**src/rtl/bf16_add_sequencer.sv**
```systemverilog
// Operand FIFO and single-operation sequencer in front of a bfloat16 adder FSM.
// Define BF16_SEQ_STATS_EN to add the saturating ops_done/timeouts counters.
module bf16_add_sequencer #(
  parameter int DEPTH          = 4,
  parameter int TIMEOUT_CYCLES = 64
) (
  input  logic        clock,
  input  logic        n_reset,
  input  logic [15:0] in_a,
  input  logic [15:0] in_b,
  input  logic        in_valid,
  output logic        in_ready,
  output logic [15:0] adder_a,
  output logic [15:0] adder_b,
  input  logic        adder_ready,
  input  logic [15:0] adder_sum,
  output logic [15:0] out_sum,
  output logic        out_valid,
  input  logic        out_ready,
  output logic        busy,
`ifdef BF16_SEQ_STATS_EN
  output logic [15:0] ops_done,
  output logic [15:0] timeouts,
`endif
  output logic        timeout
);
  localparam int AW = $clog2(DEPTH);
  localparam int WW = $clog2(TIMEOUT_CYCLES + 1);

  typedef enum logic [1:0] {IDLE, LOAD, BUSY} state_e;

  state_e        state_q;
  logic [AW:0]   wr_q, rd_q;
  logic [31:0]   mem_q [DEPTH];
  logic [WW-1:0] wd_q;
  logic [15:0]   adder_a_q, adder_b_q, out_sum_q;
  logic          out_valid_q, busy_q, timeout_q;
  logic          full, empty, push, pop, running, abort, capture;
  logic [31:0]   head;

  // Extra pointer MSB separates full (MSBs differ) from empty (pointers equal).
  assign full  = (wr_q[AW] != rd_q[AW]) && (wr_q[AW-1:0] == rd_q[AW-1:0]);
  assign empty = (wr_q == rd_q);
  assign push  = in_valid && !full;
  assign pop   = (state_q == IDLE) && !empty && !out_valid_q;
  assign head  = mem_q[rd_q[AW-1:0]];

  assign running = (state_q == LOAD) || (state_q == BUSY);
  assign abort   = running && !adder_ready && (wd_q == WW'(TIMEOUT_CYCLES - 1));
  assign capture = (state_q == BUSY) && adder_ready;

  always_ff @(posedge clock) begin
    if (push) mem_q[wr_q[AW-1:0]] <= {in_a, in_b};
  end

  always_ff @(posedge clock or negedge n_reset) begin
    if (!n_reset) begin
      wr_q <= '0;
      rd_q <= '0;
    end else begin
      if (push) wr_q <= wr_q + 1'b1;
      if (pop)  rd_q <= rd_q + 1'b1;
    end
  end

  always_ff @(posedge clock or negedge n_reset) begin
    if (!n_reset) begin
      state_q     <= IDLE;
      wd_q        <= '0;
      adder_a_q   <= '0;
      adder_b_q   <= '0;
      out_sum_q   <= '0;
      out_valid_q <= 1'b0;
      busy_q      <= 1'b0;
      timeout_q   <= 1'b0;
    end else begin
      timeout_q <= abort;
      case (state_q)
        IDLE: if (pop) begin
          adder_a_q <= head[31:16];
          adder_b_q <= head[15:0];
          wd_q      <= '0;
          busy_q    <= 1'b1;
          state_q   <= LOAD;
        end
        // A ready pulse in LOAD ends any stale run; the adder starts ours next.
        LOAD: if (adder_ready) begin
          wd_q    <= '0;
          state_q <= BUSY;
        end else if (abort) begin
          busy_q  <= 1'b0;
          state_q <= IDLE;
        end else begin
          wd_q <= wd_q + 1'b1;
        end
        BUSY: if (adder_ready) begin
          out_sum_q <= adder_sum;
          busy_q    <= 1'b0;
          state_q   <= IDLE;
        end else if (abort) begin
          busy_q  <= 1'b0;
          state_q <= IDLE;
        end else begin
          wd_q <= wd_q + 1'b1;
        end
        default: begin
          busy_q  <= 1'b0;
          state_q <= IDLE;
        end
      endcase
      // Capture wins over a same-cycle drain.
      if (capture)                        out_valid_q <= 1'b1;
      else if (out_valid_q && out_ready)  out_valid_q <= 1'b0;
    end
  end

  assign in_ready  = !full;
  assign adder_a   = adder_a_q;
  assign adder_b   = adder_b_q;
  assign out_sum   = out_sum_q;
  assign out_valid = out_valid_q;
  assign busy      = busy_q;
  assign timeout   = timeout_q;

`ifdef BF16_SEQ_STATS_EN
  logic [15:0] ops_q, tos_q;

  always_ff @(posedge clock or negedge n_reset) begin
    if (!n_reset) begin
      ops_q <= '0;
      tos_q <= '0;
    end else begin
      if (capture && ops_q != 16'hFFFF) ops_q <= ops_q + 1'b1;
      if (abort && tos_q != 16'hFFFF)   tos_q <= tos_q + 1'b1;
    end
  end

  assign ops_done = ops_q;
  assign timeouts = tos_q;
`endif

endmodule

```
**config.mk**
```make
export PLATFORM = ihp-sg13g2
export DESIGN_NAME = bf16_add_sequencer
export DESIGN_NICKNAME = d
export VERILOG_FILES = /design/src/rtl/bf16_add_sequencer.sv
export SDC_FILE = /design/constraint.sdc
export NUM_CORES = 1
export LEC_CHECK = 0
export BUFFER_PORTS_ARGS = -buffer_cell sg13g2_buf_4
export CELL_PAD_IN_SITES_DETAIL_PLACEMENT = 1
export CELL_PAD_IN_SITES_GLOBAL_PLACEMENT = 2
export CORE_MARGIN = 20
export CORE_UTILIZATION = 40
export CTS_CLUSTER_SIZE = 4
export DETAILED_ROUTE_END_ITERATION = 12
export MAX_ROUTING_LAYER = Metal4
export PLACE_DENSITY = 0.79
export REMOVE_ABC_BUFFERS = 1
export SETUP_SLACK_MARGIN = 0.3
export SYNTH_ARGS = -nofsm -noshare
export SYNTH_HDL_FRONTEND = slang
export SYNTH_SLANG_ARGS = --single-unit
```
**constraint.sdc**
```tcl
create_clock -name clock -period 2.8 [get_ports clock]
set_clock_uncertainty 0.2 [all_clocks]
set_input_delay 0 -clock clock [delete_from_list [all_inputs] [get_ports clock]]
set_output_delay 0 -clock clock [all_outputs]
set_load 0.02 [all_outputs]
```
* After elaboration in Yosys (flattened, before gate mapping) *
Memories as Yosys holds them, arrays and structs flattened. A register that Yosys moved wholly into a read port is not among the register bits.
Cells that the tools add are included.

operators by class
  add/subtract/negate cells = 3
  eq/ne operators = 9
  multiplexer cells = 19
  reduce and logical (&&, ||, !) cells = 21

operators by type and width
  kind                                           number
  2-to-1 mux 7 bit                               4
  one-hot mux 7 bit (3 select lines)             1
  logical AND 1 bit                              8
  2-to-1 mux 1 bit                               8
  2-to-1 mux 2 bit                               4
  adder 7 x 1 -> 7 bit, second input constant    1
  == test 7 x 6 -> 1 bit, second input constant  1
  adder 3 x 1 -> 3 bit, second input constant    2
  inequality test 2 bit, second input constant   3
  one-hot mux 2 bit (3 select lines)             1
  AND reduction 2 bit                            3
  logical NOT 1 bit                              5
  == test 3 bit                                  1
  one-hot mux 1 bit (3 select lines)             1
  AND reduction 3 bit                            1
  nonzero test 3 bit                             1
  == test 2 x 1 -> 1 bit, second input constant  1
  == test 2 bit                                  1
  == test 2 bit, second input constant           1
  logical NOT 2 bit                              1
  nonzero test 2 bit                             1
  logical OR 1 bit                               1
  inequality test 1 bit                          1

storage, ports and cells
  register bits after elaboration = 34
  bits in writable memories = 128
  input bits = 53
  output and inout port bits = 52
  logic and storage cells = 61
  memories = 1

memory list
  name   words  width  read ports  clocked after Yosys merged registers in  wr ports  RTL line  text
  mem_q  4      32     1           1                                        1         34        logic [31:0] mem_q [DEPTH];

* Logic depth before layout (Yosys ltp) *
Gate-level depths: netlist (run 1).

  depth after elaboration = 7
  gate-level depth with buffers = 8
  mapped depth without buffers = 4

* Worst setup path before layout (run 1) *
OpenSTA, ideal clock, no wires.

  path kind = register to register
  from = register rd_q[0]
  to = memory mem_q[3][22]
  setup time = 122 ps
  data arrival time = 1059 ps
  slack = 1420 ps
  cell stages (with the launch flop) = 9
  buffers on the path = 4
  clock period less this slack = 1380 ps
  path through = dfrbpq_1 -> buf_16 -> xnor2_1 -> nand3b_1 -> buf_4 -> and4_1 -> buf_8 -> buf_16 -> mux2_1

on the way
  longest elaborated chain between the ends = 6

RTL lines
  what                                    RTL line  text
  from (decl)                             33        logic [AW:0] wr_q, rd_q;
  from (signal assigned)                  62        if (pop) rd_q <= rd_q + 1'b1;
  == test 2 bit                           42        assign full = (wr_q[AW] != rd_q[AW]) && (wr_q[AW-1:0] == rd_q[AW-1:0]);
  logical AND 1 bit                       42
  logical NOT 1 bit                       --
  net in_ready                            12        output logic in_ready,
  logical AND 1 bit                       44        assign push = in_valid && !full;
  2-to-1 mux 1 bit                        53        if (push) mem_q[wr_q[AW-1:0]] <= {in_a, in_b};
  2-to-1 mux 1 bit (not written as such)  53
  to (decl)                               34

The timed path passes the listed nets, and every way through them passes these cells.

* Final worst setup path (run 1) *
  from = register rd_q[0]
  to = memory mem_q[0][21]

on the way
  longest elaborated chain between the ends = 6

RTL lines
  what                                    RTL line
  == test 2 bit                           42
  logical AND 1 bit                       42
  logical NOT 1 bit                       44
  logical AND 1 bit                       44
  2-to-1 mux 1 bit                        53
  2-to-1 mux 1 bit (not written as such)  53

No other way between the ends.

==> impl_metrics.toml, run 1 <==
[drt]
drc_errors = 0
vias = 5153
drt-pass1-iter-count = 4
wirelength_um = 29900
wl_per_cell_um = 32.8
viasPerCell = 5.65
postRouteAntennaNets = 0
dr.first_iter.drc_count = 155

[die]
rows = 51
core_area_um2 = 38000
die_height_um = 238
dieArea_um2 = 56600
die_w_um = 238
tapCellCount = 0
initial_utilization_pct = 41.2
io_pins = 105

[clock_network]
cts_buffers = 49
clk_pin_slew_ns = 0.03
cts_tree = "built"
clock_path_buffers = 3
h-tree-depth = 5
clock_latency_ns = 0.37
root_buffer = "buf_8"
cts_sinks = 194
cts_resized = 0

[place]
place_ws_ns = 0.913
gp_congestion = 0.698
placed_area_um2 = 17500
io_buffers = 104
detailed_place_hpwl_um = 21200

[timing]
hold_violations = 0
rsz0062_at_grt = "false"
drv_fanout = 1
worstMarginPinSlew_ns = 0.392
hold_ws_ns = 0.0202
fin_ws_ns = 0.796
finalSetupTns_ns = 0
slew_viol_final = 0
setup_viol_count_final = 0
fin_crit_sh_pct = 71.6
fin_crit_ns = 2.00
max_slew_margin_pct = 84.4
fmax_ghz = 0.499

[final_layout]
drive_above_1_share_pct = 16.8
fin_nets = 965
synthToLayoutAreaGrowth_pct = 31.2
n_fill_cell = 2149
utilization_pct = 54.1
final_area_um2 = 20600
diodes = 0

[setup_path]
cpPeakStageDelay_ns = 0.38
path_max_fanout = 7
end_kind = "flop"
critPathArrivalTime_ns = 2.06
cp_cell_sequence = "xnor2_1 > nand3b_1 > and4_1 > buf_1 > mux2_1 > dlygate4sd3_1"
r2r_slack_ns = 0.80
critical_path_class = "reg2reg"
worstPathRequired_ns = 2.86
crit_path_top_delay_cell = "dlygate4sd3_1"
cp-start-kind = "flop"

[pwr]
clkPwrFrac_pct = 20.5
power_switching_uw = 2740
p_leak_uw = 1.20
power.share.combinational_pct = 29.2
swShare_pct = 22.2
p_int_uw = 9610
seqPwrFrac_pct = 50.3
peakVddDrop_mv = 7.23
powerDensity_nw_per_um2 = 601

[min_path]
hp-class = "in2reg"

[grt]
track_usage_pct = 9.88
grt_start_max_net_pins = 17
grt-ovfl-total = 0
first_global_vias = 6068
grt_pass1_wl_um = 46700
antenna_found_initial = 0

[yosys]
yosys_warnings = 1
synth.distinct_cells = 25
syn_area_um2 = 15700
syn_area_per_cell_um2 = 29.8
seq_area_frac_synth_pct = 60.7
syn_inst = 525
ys_ff_latch = 194

[status]
outcome = "complete, but fails checks"
violations = "max-fanout violations"

[job]
maxCapViolCount = 0
## final timing paths
check / start / to / depth (start not counted)
worst max-delay path: rd_q[0] / mem_q[0][21] / 6
worst min-delay path: in_b[6] / mem_q[3][6] / 3
worst max register to register: rd_q[0] / mem_q[0][21] / 6
worst min register to register: wd_q[5] / wd_q[5] / 2
max in group asynchronous: n_reset / adder_b[13] / 4
min in group asynchronous: n_reset / adder_a[15] / 3
## per-stage QoR
stage / total power (µW) / std cells
6_report: 12400 / 912
5_1_grt: 12900 / 912
4_1_cts: 12400 / 911
3_5_place_dp: 9790 / 767
3_3_place_gp: 9660 / 767
2_1_floorplan: 8670 / 615
## synthesized netlist by cell type
cell type | number | area (µm²)
a21oi_1 | 6 | 54.4
and2_1 | 1 | 9.07
and4_1 | 5 | 72.6
buf_1 | 8 | 58.1
buf_16 | 13 | 590
buf_2 | 5 | 45.4
buf_4 | 2 | 29.0
buf_8 | 9 | 212
dfrbpq_1 | 194 | 9500
inv_1 | 7 | 38.1
mux2_1 | 176 | 3190
mux4_1 | 32 | 1220
nand2_1 | 7 | 50.8
nand2b_1 | 2 | 18.1
nand3_1 | 15 | 136
nand3b_1 | 1 | 12.7
nand4_1 | 3 | 32.7
nor2_1 | 8 | 58.1
nor3_1 | 1 | 9.07
o21ai_1 | 16 | 145
or2_1 | 3 | 27.2
or3_1 | 1 | 12.7
tiehi | 1 | 7.26
xnor2_1 | 8 | 116
xor2_1 | 1 | 14.5
## what timing repair did
| item | in CTS | in global routing |
|---|---|---|
| hold endpoints to repair | 178 | 1 |
| setup buffers | 0 | 0 |
| hold buffers | 93 | 1 |
## power by group through the flow
| stage | Combinational (µW) | Sequential (µW) | Clock [µW] |
|---|---|---|---|
| 3_3_place_gp | 3460 | 6200 | 0 |
| 6_report | 3600 | 6220 | 2530 |
| 2_1_floorplan | 2320 | 6350 | 0 |
| 4_1_cts | 3650 | 6230 | 2560 |
| 5_1_grt | 3890 | 6340 | 2680 |
| 3_5_place_dp | 3530 | 6250 | 0 |
## state kept, by name, indices dropped and copies added (netlist names)
signal / cells
wr_q: 3
timeout: 1
state_q: 2
adder_b: 16
wd_q: 7
adder_a: 16
mem_q: 128
out_valid: 1
rd_q: 3
out_sum: 16
busy: 1
## kinds of logic (layout without fill, tap and decap cells)
group                     count (synthesis)  in the layout  share of synthesized area, %
DFF                                     194            194                          60.7
xor gates and xnor gates                  9              9                         0.834
and+or+nand+nor                          47             47                          2.80
muxes                                   208            208                          28.2
AOI/OAI and AO/OA                        22             22                          1.27
other                                     1            128                        0.0463
buffers and inverters                    44            304                          6.21
## metal layers
metal	global-route usage (%)	part of all wire, %	wire length [µm]	up-vias
Metal1	-	-	-	2756
Metal2	18.0	56	16700	2383
Metal3	11.3	44	13100	14
Metal4	0	0.22	65	0
Metal5	-	0	0	-
## worst max-delay path, delay by kind of cell, from the launching register on
family                 cells  cell delay [ns]
buffers and inverters      2             0.55
AND/OR/NAND/NOR            2             0.53
flip-flops                 1             0.29
XOR/XNOR                   1             0.18
multiplexers               1             0.15
## layout by cell type, fill, tap and decap left out
master         Yosys  final
nand4_1            3      3
buf_16            13     16
or3_1              1      1
buf_1              8     48
dlygate4sd3_1      0     94
nand2b_1           2      2
xor2_1             1      1
tiehi              1    128
mux4_1            32     32
nor3_1             1      1
o21ai_1           16     16
buf_8              9     33
xnor2_1            8      8
nand3b_1           1      1
nand3_1           15     15
nand2_1            7      7
inv_1              7      9
dfrbpq_1         194    194
and2_1             1      1
a21oi_1            6      6
nor2_1             8      8
and4_1             5      5
buf_4              2    104
or2_1              3      3
mux2_1           176    176
## layout make-up
type,count,area (µm²),share of cell area [%]
Clock inverter,2,10.9,0.0529
Timing Repair Buffer,246,3390,16.5
Sequential cell,194,9500,46.2
Inverter,7,38.1,0.185
Multi-Input combinational cell,286,5180,25.2
Clock buffer,49,1500,7.32
Tie cell,128,929,4.52
Note: power is estimated with default switching activity, not from simulation.
==> run 2, diff against run 1 <==
- PLACE_DENSITY: 0.79 -> 0.82
- clock period: 2.8 -> 1.6 ns (I/O delays scaled with it)
==> impl_metrics.toml, run 2 (same netlist as run 1, synthesis figures left out) <==
[die]
core_area_um2 = 38000
rows = 51
io_pins = 105
die_w_um = 238
die_height_um = 238
initial_utilization_pct = 41.2
tapCellCount = 0
dieArea_um2 = 56600

[pwr]
peakVddDrop_mv = 9.30
powerDensity_nw_per_um2 = 1080
p_leak_uw = 1.16

[setup_path]
crit_path_top_delay_cell = "and4_2"
crit_cells = 9
critical_path_class = "reg2reg"
end_kind = "flop"
worstRegToRegCells = 9
r2r_slack_ns = 0.09
worstPathRequired_ns = 1.65
cpPeakStageDelay_ns = 0.21
cp_cell_sequence = "xnor2_1 > buf_1 > buf_2 > buf_2 > buf_2 > and4_2 > buf_1 > o21ai_1 > nand3_1"
reg2reg_to = "wd_q[4]"
critPathArrivalTime_ns = 1.56
rr_startpoint = "rd_q[0]"
path_buf_inv = 5
cp-start-kind = "flop"
cpMostUsedCell = "buf_2"
crit_family = "buffers and inverters"
crit_path_start = "rd_q[0]"
crit_end = "wd_q[4]"
path_max_fanout = 5

[timing]
hold_violations = 0
setup_viol_count_final = 0
hold_ws_ns = 0.0173
slew_viol_final = 0
max_slew_margin_pct = 87.8
fin_crit_ns = 1.51
rsz0062_at_grt = "true"
drv_fanout = 1
worstMarginPinSlew_ns = 0.305
fmax_ghz = 0.662
fin_crit_sh_pct = 94.3

[final_layout]
largest_reg_flops = 128
final_cell_mix = "dfrbpq_1, mux2_1, tiehi"
final_cells = 952
synthToLayoutAreaGrowth_pct = 38.8
diodes = 0
drive_above_1_share_pct = 24.3
final_common_cell = "dfrbpq_1"
fin_nets = 1005

[grt]
gr-usage-metal2_pct = 18.2
grt_pass1_wl_um = 48300
use_metal3_pct = 11.9
gr-max-usage-layer = "Metal2"
track_usage_pct = 10.3
antenna_found_initial = 0
grt-ovfl-total = 0
grt_start_max_net_pins = 17
grtUsagemetal4_pct = 0.198
first_global_vias = 6266

[drt]
wirelength_um = 32400
vias = 5408
dr.first_iter.drc_count = 209
drc_errors = 0
viasPerCell = 5.68
drt-pass1-iter-count = 4
wl_per_cell_um = 34.0
postRouteAntennaNets = 0

[place]
io_buffers = 104
detailed_place_hpwl_um = 21600
placed_cells = 777
gp_congestion = 0.712

[clock_network]
root_buffer = "buf_8"
clk_pin_slew_ns = 0.03
cts_buffers = 49
h-tree-depth = 5
cts_tree = "built"
clock_path_buffers = 3
clock_latency_ns = 0.37
cts_sinks = 194

[job]
maxCapViolCount = 0

[status]
violations = "max-fanout violations"
outcome = "complete, but fails checks"

[min_path]
hp-class = "in2reg"
## run 2: where the power goes
group / internal [µW] / switching, µW / total, µW
logic: 5170 / 2910 / 8070
registers: 9960 / 928 / 10900
clock network: 2970 / 1470 / 4440
total: 18100 / 5300 / 23400
## run 2: metrics by stage
step                setup TNS [ns]  instance area, µm²  setup WS [ns]  util [%]  total power [µW]
detailed placement               0               17800         0.0111      46.8             17400
floorplan                  -210.86               15700          -1.27         -             15200
global route                     0               21800         0.0571      57.2             24400
finish                           0               21800         0.0904      57.2             23400
CTS                              0               21300          0.218      55.9             22800
global placement                 0               17800         0.0735      46.8             17100
## run 2: layout make-up
type,instances,area (µm²)
fill,2103,16300
sequential,194,9510
multi-input combinational,286,5230
timing repair buffer,286,4530
clock buffer,49,1500
tie,128,929
inverter,7,38.1
clock inverter,2,10.9
## run 2: worst register-to-register path, delay by kind of cell (launching register included)
kind / cells / stage delay [ns]
simple gates: 2 / 0.26
flops: 1 / 0.19
compound gates: 1 / 0.07
xor+xnor: 1 / 0.20
buf+inv: 5 / 0.46
## run 2: how the worst min path moves through the flow
stage,start,to,cells after the start
final,in_b[13],mem_q[3][13],3
after global routing,in_b[2],mem_q[2][2],3
after CTS,in_b[13],mem_q[3][13],3
after detailed placement,out_ready,out_valid,2
after global placement,out_ready,out_valid,2
after floorplan,out_ready,out_valid,1
## run 2: timing repair
action,CTS,global route
setup buffers,32,17
pin swaps,10,10
endpoints found under the hold margin,198,5
cloned,0,0
endpoints found under the setup margin,172,182
hold buffers,72,3
gates resized for setup,68,37
## run 2: routing by layer
layer | wire length [µm] | vias to the layer above | share of wire, %
Metal5 | 0 | - | 0
Metal1 | - | 2841 | -
Metal2 | 18000 | 2538 | 56
Metal4 | 200 | 0 | 0.62
Metal3 | 14200 | 29 | 44
